--- src/rtl/bcd_tick_counter_display.sv ---
// Slow-clock step detector driving a 4-digit BCD up/down counter with wrap,
// time-multiplexed onto a common-anode seven-segment display.
module bcd_tick_counter_display #(
    parameter int REFRESH_DIV = 50000,
    parameter int SYNC_STAGES = 2
) (
    input  logic        inp_clk,
    input  logic        rst,
    input  logic        slow_clk,
    input  logic        run,
    input  logic        up_down,
    input  logic        clear,
    output logic [15:0] count_bcd,
    output logic        wrap,
    output logic        step,
    output logic [6:0]  seg,
    output logic [3:0]  an
);

    localparam int REF_W = (REFRESH_DIV > 2) ? $clog2(REFRESH_DIV) : 1;
    localparam logic [REF_W-1:0] REF_LAST = REF_W'(REFRESH_DIV - 1);

    logic [SYNC_STAGES-1:0] sync_q;
    logic                   prev;
    logic [15:0]            inc_val;
    logic [15:0]            dec_val;
    logic                   inc_carry;
    logic                   dec_borrow;
    logic [REF_W-1:0]       ref_cnt;
    logic [1:0]             digit_idx;

    function automatic logic [6:0] seg_decode(input logic [3:0] d);
        case (d)
            4'd0:    seg_decode = 7'b1000000;
            4'd1:    seg_decode = 7'b1111001;
            4'd2:    seg_decode = 7'b0100100;
            4'd3:    seg_decode = 7'b0110000;
            4'd4:    seg_decode = 7'b0011001;
            4'd5:    seg_decode = 7'b0010010;
            4'd6:    seg_decode = 7'b0000010;
            4'd7:    seg_decode = 7'b1111000;
            4'd8:    seg_decode = 7'b0000000;
            4'd9:    seg_decode = 7'b0010000;
            default: seg_decode = 7'b1111111;
        endcase
    endfunction

    // Flops reset high so a slow_clk already high at reset release is not a rising edge.
    always_ff @(posedge inp_clk or posedge rst) begin
        if (rst) begin
            sync_q <= '1;
            prev   <= 1'b1;
            step   <= 1'b0;
        end else begin
            sync_q <= {sync_q[SYNC_STAGES-2:0], slow_clk};
            prev   <= sync_q[SYNC_STAGES-1];
            step   <= sync_q[SYNC_STAGES-1] & ~prev;
        end
    end

    // Ripple carry/borrow through the digits; a carry out of the top digit is the wrap.
    always_comb begin
        inc_val    = count_bcd;
        dec_val    = count_bcd;
        inc_carry  = 1'b1;
        dec_borrow = 1'b1;
        for (int i = 0; i < 4; i++) begin
            if (inc_carry) begin
                if (count_bcd[4*i +: 4] == 4'd9) begin
                    inc_val[4*i +: 4] = 4'd0;
                end else begin
                    inc_val[4*i +: 4] = count_bcd[4*i +: 4] + 4'd1;
                    inc_carry         = 1'b0;
                end
            end
            if (dec_borrow) begin
                if (count_bcd[4*i +: 4] == 4'd0) begin
                    dec_val[4*i +: 4] = 4'd9;
                end else begin
                    dec_val[4*i +: 4] = count_bcd[4*i +: 4] - 4'd1;
                    dec_borrow        = 1'b0;
                end
            end
        end
    end

    always_ff @(posedge inp_clk or posedge rst) begin
        if (rst) begin
            count_bcd <= 16'h0000;
            wrap      <= 1'b0;
        end else if (clear) begin
            count_bcd <= 16'h0000;
            wrap      <= 1'b0;
        end else if (step && run) begin
            if (up_down) begin
                count_bcd <= inc_val;
                wrap      <= inc_carry;
            end else begin
                count_bcd <= dec_val;
                wrap      <= dec_borrow;
            end
        end else begin
            wrap <= 1'b0;
        end
    end

    always_ff @(posedge inp_clk or posedge rst) begin
        if (rst) begin
            ref_cnt   <= '0;
            digit_idx <= 2'd0;
        end else if (ref_cnt == REF_LAST) begin
            ref_cnt   <= '0;
            digit_idx <= digit_idx + 2'd1;
        end else begin
            ref_cnt   <= ref_cnt + REF_W'(1);
        end
    end

    always_ff @(posedge inp_clk or posedge rst) begin
        if (rst) begin
            an  <= 4'b1110;
            seg <= 7'b1000000;
        end else begin
            an  <= ~(4'b0001 << digit_idx);
            seg <= seg_decode(count_bcd[{digit_idx, 2'b00} +: 4]);
        end
    end

endmodule

--- config.mk ---
export PLATFORM = asap7
export DESIGN_NAME = bcd_tick_counter_display
export DESIGN_NICKNAME = d
export VERILOG_FILES = /design/src/rtl/bcd_tick_counter_display.sv
export SDC_FILE = /design/constraint.sdc
export NUM_CORES = 1
export LEC_CHECK = 0
export ABC_AREA = 1
export ABC_CLOCK_PERIOD_IN_PS = 340
export BUFFER_PORTS_ARGS = -buffer_cell BUFx2_ASAP7_75t_R
export CAP_MARGIN = 20
export CORE_ASPECT_RATIO = 0.5
export CORE_UTILIZATION = 35
export CORNER = TC
export DETAILED_ROUTE_END_ITERATION = 6
export SLEW_MARGIN = 20
export SYNTH_ARGS = -nofsm -noshare
export SYNTH_HDL_FRONTEND = slang
export SYNTH_SLANG_ARGS = --single-unit
--- constraint.sdc ---
# times in ps, capacitances in fF
create_clock -name inp_clk -period 340 [get_ports inp_clk]
set_input_delay 68 -clock inp_clk [delete_from_list [all_inputs] [get_ports inp_clk]]
set_output_delay 68 -clock inp_clk [all_outputs]
set_load 10 [all_outputs]
==> results of run 1 <==
-- metal layers --
metal	GRT usage, %	up-vias	part of all wire, %
M6	0	0	0
M7	0	-	0
M4	1.53	30	4.7
M2	15.6	1867	47
M5	1.36	0	2.3
M1	-	1353	-
M3	11.3	98	46
-- cell families after synthesis --
logic type	Yosys count	synth area share, %
simple gates	180	33.7
buf+inv	79	9.67
compound gates	76	16.2
flops	50	36.1
xor+xnor	14	4.28
other cells	1	0.0834
-- metrics by stage --
stage | hold slack [ps] | worst slack, ps | area, sq um | util [%] | power, mW
global placement | 46.9 | 45.7 | 57.9 | 40.0 | 0.403
global route | 0.0878 | 10.6 | 58.8 | 40.6 | 0.523
floorplan | 46.6 | 44.7 | 54.6 | - | 0.377
finish | 5.33 | 21.6 | 58.8 | 40.6 | 0.502
CTS | 2.77 | 17.2 | 58.8 | 40.6 | 0.507
detailed placement | 47.2 | 44.2 | 57.9 | 40.0 | 0.403
-- synthesized netlist by cell type --
library cell	count	share of area (%)
AND2x2	9	1.5
AND3x1	7	1.2
AND4x1	5	0.97
AO21x1	14	2.3
AOI21x1	18	4.0
AOI22x1	1	0.28
BUFx12f	1	0.50
BUFx2	5	0.69
BUFx3	6	1.0
BUFx4f	2	0.44
BUFx6f	4	1.1
DFFASRHQNx1	50	36
INVx1	48	4.0
INVx2	7	0.78
INVx3	1	0.14
INVx4	1	0.17
INVx5	2	0.39
INVx6	2	0.44
NAND2x1	56	9.3
NAND2x2	10	2.8
NAND3x1	7	2.1
NOR2x1	67	11
NOR2x2	7	1.9
NOR3x1	4	1.2
OA21x2	8	1.6
OA22x2	1	0.28
OAI21x1	31	6.9
OAI22x1	3	0.83
OR3x1	5	0.83
OR4x1	3	0.58
TIEHIx1	1	0.083
XNOR2x2	2	0.61
XOR2x2	12	3.7
-- area by class of cell --
class	count	area [sq um]
sequential	50	19.0
multi-input combinational	270	28.4
tie	50	2.19
clock buffer	6	0.714
tap	62	1.81
inverter	61	3.12
clock inverter	2	0.190
fill	750	85.9
timing repair buffer	44	3.41
-- how the worst max path moves through the flow --
stage	start	to	depth (start not counted)
after CTS	count_bcd[4]	count_bcd[4]	2
final	count_bcd[4]	count_bcd[4]	2
after floorplan	count_bcd[7]	count_bcd[12]	7
after global routing	count_bcd[4]	count_bcd[4]	2
after detailed placement	count_bcd[0]	count_bcd[15]	7
after global placement	count_bcd[4]	count_bcd[13]	7
-- cell usage in the layout, fill, tap and decap left out --
cell type / synthesis / final
NOR3x1: 4 / 4
AOI22x1: 1 / 1
OAI21x1: 31 / 31
NAND2x2: 10 / 10
NOR2x2: 7 / 7
DFFASRHQNx1: 50 / 50
AND3x1: 7 / 7
INVx6: 2 / 2
INVx2: 7 / 8
TIEHIx1: 1 / 50
AO21x1: 14 / 14
OR3x1: 5 / 5
NAND2x1: 56 / 56
INVx5: 2 / 3
AND2x2: 9 / 9
XOR2x2: 12 / 12
XNOR2x2: 2 / 2
BUFx3: 6 / 9
OA22x2: 1 / 1
NAND3x1: 7 / 7
OAI22x1: 3 / 3
NOR2x1: 67 / 67
BUFx6f: 4 / 1
INVx3: 1 / 1
OR4x1: 3 / 3
OA21x2: 8 / 8
BUFx10: 0 / 1
BUFx4: 0 / 5
BUFx2: 5 / 34
INVx4: 1 / 2
AND4x1: 5 / 5
INVx1: 48 / 47
AOI21x1: 18 / 18
-- sequential cells by signal, indices dropped and copies added, names as in the netlist --
| register | flops |
|---|---|
| prev | 1 |
| count_bcd | 16 |
| ref_cnt | 16 |
| an | 4 |
| step | 1 |
| digit_idx | 2 |
| wrap | 1 |
| seg | 7 |
| sync_q | 2 |
-- power by group through the flow --
stage / Combinational (mW) / Clock (mW) / Sequential (mW)
after floorplan: 0.227 / 0 / 0.150
after global placement: 0.232 / 0 / 0.170
after detailed placement: 0.233 / 0 / 0.170
after CTS: 0.233 / 0.107 / 0.166
after global routing: 0.243 / 0.112 / 0.168
final: 0.232 / 0.104 / 0.166
==> flow_metrics.env, run 1 <==
export IMPL_crit_arrival_ps=250
export IMPL_numCtsBuffers=5
export IMPL_grt_max_degree=30
export IMPL_yosysWarnings=1
export IMPL_fmax_ghz=3.14
export IMPL_worst_setup_path_end_kind="output port"
export IMPL_min_from="slow_clk"
export IMPL_dp_cells=537
export IMPL_coreArea_sq_um=145
export IMPL_hpwl_microns=755
export IMPL_final_nets=488
export IMPL_synth_distinct_cells=33
export IMPL_cp_top_family="flip-flops"
export IMPL_tightest_slew_ps=152
export IMPL_drt_iter0_markers=58
export IMPL_ys_seq_area_share_pct=36.1
export IMPL_tns_ps=0
export IMPL_drc_errors=0
export IMPL_ys_ff_latch=50
export IMPL_ios=35
export IMPL_cp_cell_sequence="INVx1 > BUFx2"
export IMPL_clk_pin_slew_ps=28
export IMPL_finalMaxSlewViolations=0
export IMPL_dieArea_sq_um=206
export IMPL_cts_tree="built"
export IMPL_worstHoldEndpoint="sync_q[0]"
export IMPL_rsz0062_at_grt="no"
export IMPL_drive_above_1_share_pct=23.8
export IMPL_pwr_share_comb_pct=46.2
export IMPL_vdd_drop_max_mv=1.76
export IMPL_grt_overflow_total=0
export IMPL_cts_sinks=50
export IMPL_hp_class="in2reg"
export IMPL_grt_pass1_wl_microns=1590
export IMPL_route_m3_wl_microns=441
export IMPL_ctsHoldBuffers=0
export IMPL_finalClockSkew_ps=5.11
export IMPL_die_y_microns=10.7
export IMPL_synth_area_sq_um=52.5
export IMPL_startpoint_type="flop"
export IMPL_worstPathRequired_ps=272
export IMPL_slowest_stage="DFFASRHQNx1"
export IMPL_port_buffers=34
export IMPL_p_sw_uw=244
export IMPL_clk_latency_ps=60
export IMPL_start_util_pct=36.3
export IMPL_cts_root_buf="BUFx4"
export IMPL_ant_nets=0
export IMPL_syn_area_per_cell_sq_um=0.131
export IMPL_p_clk_share_pct=20.8
export IMPL_critPathMaxFanout=7
export IMPL_fin_crit_ps=318
export IMPL_r2r_cells=8
export IMPL_firstDrtPassIters=2
export IMPL_power_leakage_nw=42.4
export IMPL_swShare_pct=48.7
export IMPL_die_x_microns=19.3
export IMPL_power_frac_seq_pct=33.0
export IMPL_status="finished, final reports clean"
export IMPL_setup_viol=0
export IMPL_grtUsageTotal_pct=6.11
export IMPL_cp_num_buf_inv=2
export IMPL_rows=31
export IMPL_clockBufferDepth=2
export IMPL_timing_final_crit_share_pct=93.7
export IMPL_vias=3348
export IMPL_max_slew_margin_pct=52.4
export IMPL_via_per_inst=6.14
export IMPL_max_cap_violations=0
export IMPL_postSynthCellCount=400
export IMPL_finalWirelength_microns=956
export IMPL_wl_per_cell_microns=1.75
export IMPL_worstReg2RegStart="digit_idx[0]"
export IMPL_r2r_slack_ps=41
export IMPL_max_stage_delay_ps=100
export IMPL_syn_to_final_growth_pct=12.0
export IMPL_hold_path_depth=1
export IMPL_gp_congestion=0.556
export IMPL_path_class="reg2out"
export IMPL_cts_resized_gates=0
export IMPL_n_antenna_cell=0
export IMPL_hold_viol_final=0
export IMPL_m4WireLength_microns=45
export IMPL_postCtsSetupBuffers=0
export IMPL_htreeDepth=2
export IMPL_grt_pass1_vias=3160
export IMPL_m2_length_microns=447
export IMPL_p_per_area_nw_per_um2=8540
export IMPL_r2r_end="seg[3]"
export IMPL_p_int_uw=257
export IMPL_layout_cells_non_filler=545
Power figures use the tool's default switching activity.
==> run 2, diff against run 1 <==
Settings changed: CORE_UTILIZATION 35 to 55, PLACE_DENSITY set to 0.76.
==> run 2 against run 1 <==
Net effect: critical path depth did not move; non-clock buffer count fell by 3; routed wire length shrank 11%; sequential power rose by 3%; fmax up 2.1%; combinational power down 5%; sequential share of layout area is 0.50 points higher; clock power is 16% lower; worst hold slack gained 0.18 ps; cell count is 2.9% lower.
==> flow_metrics.env, run 2 (same netlist as run 1, synthesis figures left out) <==
export IMPL_hp_class="in2reg"
export IMPL_clk_pin_slew_ps=28
export IMPL_grt_pass1_wl_microns=1430
export IMPL_firstDrtPassIters=2
export IMPL_worstHoldEndpoint="sync_q[0]"
export IMPL_status="finished, final reports clean"
export IMPL_timing_final_crit_share_pct=91.7
export IMPL_r2r_end="count_bcd[10]"
export IMPL_worstPathRequired_ps=272
export IMPL_cp_top_family="flip-flops"
export IMPL_max_cap_violations=0
export IMPL_path_class="reg2out"
export IMPL_setup_viol=0
export IMPL_drc_errors=0
export IMPL_wl_per_cell_microns=1.60
export IMPL_drive_above_1_share_pct=23.2
export IMPL_setup_ws_ps=28.2
export IMPL_die_y_microns=8.91
export IMPL_max_stage_delay_ps=99
export IMPL_startpoint_type="flop"
export IMPL_vias=3397
export IMPL_fmax_ghz=3.21
export IMPL_dp_cells=522
export IMPL_max_slew_margin_pct=49.1
export IMPL_fin_crit_ps=312
export IMPL_hold_viol_final=0
export IMPL_clockBufferDepth=2
export IMPL_ant_nets=0
export IMPL_cp_startpoint="count_bcd[4]"
export IMPL_n_antenna_cell=0
export IMPL_fin_util_pct=62.3
export IMPL_cts_tree="built"
export IMPL_grt_pass1_vias=3104
export IMPL_grtUsageTotal_pct=7.88
export IMPL_grt_max_degree=36
export IMPL_final_nets=485
export IMPL_numCtsBuffers=5
export IMPL_worst_setup_path_end_kind="output port"
export IMPL_finalClockSkew_ps=4.16
export IMPL_crit_arrival_ps=244
export IMPL_r2r_slack_ps=40
export IMPL_hpwl_microns=678
export IMPL_final_common_cell="NOR2x1"
export IMPL_coreArea_sq_um=92.9
export IMPL_drt_iter0_markers=24
export IMPL_vdd_drop_max_mv=2.61
export IMPL_tightest_slew_ps=163
export IMPL_min_from="slow_clk"
export IMPL_critPathMaxFanout=7
export IMPL_cts_root_buf="BUFx4"
export IMPL_cts_sinks=50
export IMPL_reg_top3="count_bcd: 16 flops, ref_cnt: 16 flops, seg: 7 flops"
export IMPL_cts_resized_gates=0
export IMPL_rsz0062_at_grt="no"
export IMPL_r2r_cells=8
export IMPL_finalWirelength_microns=847
export IMPL_via_per_inst=6.42
export IMPL_die_x_microns=15.8
export IMPL_clk_latency_ps=59
export IMPL_postCtsSetupBuffers=0
export IMPL_start_util_pct=56.4
export IMPL_cp_num_buf_inv=2
export IMPL_dieArea_sq_um=141
export IMPL_dpl_worst_slack_ps=40.0
export IMPL_finalMaxSlewViolations=0
export IMPL_p_per_area_nw_per_um2=8280
export IMPL_cp_cell_sequence="INVx1 > BUFx2"
export IMPL_top_layer_used="M5"
export IMPL_slowest_stage="DFFASRHQNx1"
export IMPL_rows=25
export IMPL_tns_ps=0
export IMPL_ctsHoldBuffers=0
export IMPL_route_m3_wl_microns=403
export IMPL_m2_length_microns=350
export IMPL_power_leakage_nw=41.6
export IMPL_port_buffers=34
export IMPL_gp_congestion=0.569
export IMPL_layout_common_cells="NOR2x1 (67), NAND2x1 (56), DFFASRHQNx1 (50), TIEHIx1 (50), INVx1 (47)"
export IMPL_hold_path_depth=1
export IMPL_layout_cells_non_filler=529
export IMPL_syn_to_final_growth_pct=10.3
export IMPL_htreeDepth=2
export IMPL_worstReg2RegStart="count_bcd[2]"
export IMPL_grt_overflow_total=0
export IMPL_ios=35
export IMPL_m4WireLength_microns=66
[run 2: cell count changes in the layout (fill, tap and decap cells not counted), sizes merged]
cell,delta
BUF,-4
[run 2: worst max-delay path by stage]
| stage | end | slack [ps] | cells past startpoint |
|---|---|---|---|
| 2_1_floorplan | count_bcd[12] | 45 | 7 |
| 3_3_place_gp | count_bcd[8] | 46 | 7 |
| 3_5_place_dp | count_bcd[13] | 40 | 7 |
| 4_1_cts | count_bcd[4] | 27 | 2 |
| 5_1_grt | count_bcd[4] | 20 | 2 |
| 6_report | count_bcd[4] | 28 | 2 |
[run 2: worst register-to-register path: stages (launching register included)]
cell	delay [ps]
DFFASRHQNx1	104
INVx6	23
NOR2x2	13
NAND2x1	19
NOR2x1	15
OAI21x1	44
NOR2x2	41
NAND2x1	24
OAI21x1	13
[run 2: final cells by class]
type / instances / area, sq um
Multi-Input combinational cell: 270 / 28.4
Fill cell: 551 / 35.1
Tie cell: 50 / 2.19
Tap cell: 50 / 1.46
Clock inverter: 2 / 0.175
Clock buffer: 5 / 0.510
Inverter: 61 / 3.12
Timing Repair Buffer: 41 / 3.09
Sequential cell: 50 / 19.0
[run 2: stage by stage]
stage                     hold slack (ps)  area (sq um)  total power [mW]
after global placement               46.9          57.2             0.395
after global routing                 3.18          57.9             0.496
after detailed placement             47.4          57.2             0.396
after CTS                            5.39          57.9             0.481
after floorplan                      46.6          54.6             0.377
final                                5.51          57.9             0.479
[run 2: power by group]
| group | switching, mW | total [mW] | internal [mW] |
|---|---|---|---|
| clock | 0.0571 | 0.0872 | 0.0301 |
| sequential | 0.0333 | 0.171 | 0.138 |
| combinational | 0.147 | 0.221 | 0.0733 |
[run 2: per-layer routing]
metal	vias to the layer above	GRT usage, %
M1	1346	-
M2	1873	19.0
M3	142	15.3
M4	36	2.16
M5	0	1.93
M6	0	0
M7	-	0
==> run 3, diff against run 2 <==
Settings changed: RECOVER_POWER set to 25.
==> run 3 against run 2 <==
Net effect: cell area about the same; cell count unchanged; sequential share of layout area about the same; sequential power about the same; sequential cell count unchanged; via count unchanged; register-to-register slack about the same; count of clock-buffer cells in the layout unchanged; worst hold slack unchanged; fmax unchanged; critical path type unchanged.
==> flow_metrics.env, run 3 (same netlist as run 1, synthesis figures left out) <==
export IMPL_status="finished, final reports clean"
export IMPL_fmax_ghz=3.21
export IMPL_crit_arrival_ps=244
export IMPL_worst_setup_path_end_kind="output port"
export IMPL_max_slew_margin_pct=0.944
export IMPL_finalClockSkew_ps=4.16
export IMPL_setup_viol=0
export IMPL_cp_startpoint="count_bcd[4]"
export IMPL_hold_viol_final=0
export IMPL_start_util_pct=56.4
export IMPL_cts_resized_gates=0
export IMPL_tightest_slew_ps=317
export IMPL_ctsHoldBuffers=0
export IMPL_min_from="slow_clk"
export IMPL_clockBufferDepth=2
export IMPL_rsz0062_at_grt="no"
export IMPL_route_m3_wl_microns=403
export IMPL_die_x_microns=15.8
export IMPL_cts_root_buf="BUFx4"
export IMPL_clk_latency_ps=59
export IMPL_syn_to_final_growth_pct=10.3
export IMPL_tns_ps=0
export IMPL_reg_top3="count_bcd: 16 flops, ref_cnt: 16 flops, seg: 7 flops"
export IMPL_final_nets=485
export IMPL_die_y_microns=8.91
export IMPL_m2_length_microns=350
export IMPL_critPathMaxFanout=7
export IMPL_postCtsSetupBuffers=0
export IMPL_path_class="reg2out"
export IMPL_top_layer_used="M5"
export IMPL_htreeDepth=2
export IMPL_finalMaxSlewViolations=0
export IMPL_coreArea_sq_um=92.9
export IMPL_worstPathRequired_ps=272
export IMPL_fin_crit_ps=312
export IMPL_worstReg2RegStart="count_bcd[2]"
export IMPL_firstDrtPassIters=2
export IMPL_grt_overflow_total=0
export IMPL_vias=3397
export IMPL_hp_class="in2reg"
export IMPL_p_per_area_nw_per_um2=8280
export IMPL_power_leakage_nw=41.5
export IMPL_port_buffers=34
export IMPL_grt_pass1_wl_microns=1430
export IMPL_grtUsageTotal_pct=7.88
export IMPL_gp_congestion=0.569
export IMPL_drc_errors=0
export IMPL_r2r_slack_ps=40
export IMPL_rows=25
export IMPL_startpoint_type="flop"
export IMPL_timing_final_crit_share_pct=91.7
export IMPL_drt_iter0_markers=24
export IMPL_dieArea_sq_um=141
export IMPL_final_common_cell="NOR2x1"
export IMPL_numCtsBuffers=5
export IMPL_placed_area_sq_um=57.2
export IMPL_ant_nets=0
export IMPL_r2r_end="count_bcd[10]"
export IMPL_hold_path_depth=1
export IMPL_r2r_cells=8
export IMPL_cts_tree="built"
export IMPL_cts_sinks=50
export IMPL_drive_above_1_share_pct=23.0
export IMPL_clk_pin_slew_ps=28
export IMPL_finalWirelength_microns=847
export IMPL_max_cap_violations=0
export IMPL_via_per_inst=6.42
export IMPL_hpwl_microns=678
export IMPL_ios=35
export IMPL_design_area_sq_um=57.9
export IMPL_layout_common_cells="NOR2x1 (67), NAND2x1 (56), DFFASRHQNx1 (50), TIEHIx1 (50), INVx1 (48)"
export IMPL_wl_per_cell_microns=1.60
export IMPL_n_antenna_cell=0
export IMPL_grt_pass1_vias=3104
export IMPL_m4WireLength_microns=66
export IMPL_vdd_drop_max_mv=2.61
export IMPL_grt_max_degree=36
export IMPL_worstHoldEndpoint="sync_q[0]"
[run 3: cell types whose count changed in the layout (fill, tap and decap cells not counted)]
| cell | change |
|---|---|
| INVx1 | +1 |
| INVx2 | -1 |
[run 3: through the flow]
| step | total power, mW | std cells | hold slack, ps | worst slack [ps] | util, % |
|---|---|---|---|---|---|
| floorplan | 0.377 | 449 | 46.6 | 44.7 | - |
| global placement | 0.395 | 522 | 46.9 | 46.1 | 61.5 |
| detailed placement | 0.396 | 522 | 47.4 | 40.0 | 61.5 |
| CTS | 0.481 | 529 | 5.39 | 26.8 | 62.3 |
| global route | 0.496 | 529 | 3.18 | 19.8 | 62.3 |
| finish | 0.479 | 529 | 5.51 | 28.2 | 62.3 |
[run 3: final cells by class]
class	instances	area, sq um
Inverter	61	3.11
Sequential cell	50	19.0
Fill cell	550	35.1
Multi-Input combinational cell	270	28.4
Tie cell	50	2.19
Timing Repair Buffer	41	3.09
Clock buffer	5	0.510
Tap cell	50	1.46
Clock inverter	2	0.175
[run 3: how the worst max path moves through the flow]
stage / end / slack, ps / depth (start not counted)
after floorplan: count_bcd[12] / 45 / 7
after global placement: count_bcd[8] / 46 / 7
after detailed placement: count_bcd[13] / 40 / 7
after CTS: count_bcd[4] / 27 / 2
after global routing: count_bcd[4] / 20 / 2
final: count_bcd[4] / 28 / 2
[run 3: metal layers]
metal | vias to the layer above | track usage, %
M1 | 1346 | -
M2 | 1873 | 19.0
M3 | 142 | 15.3
M4 | 36 | 2.16
M5 | 0 | 1.93
M6 | 0 | 0
M7 | - | 0
[run 3: critical path, cell delays in order, from the launching register on]
cell	delay, ps
DFFASRHQNx1	99
INVx1	39
BUFx2	46
[run 3: power by group]
part	total, mW	internal [mW]	switching, mW
registers	0.171	0.138	0.0333
clock network	0.0872	0.0301	0.0571
logic	0.221	0.0733	0.147
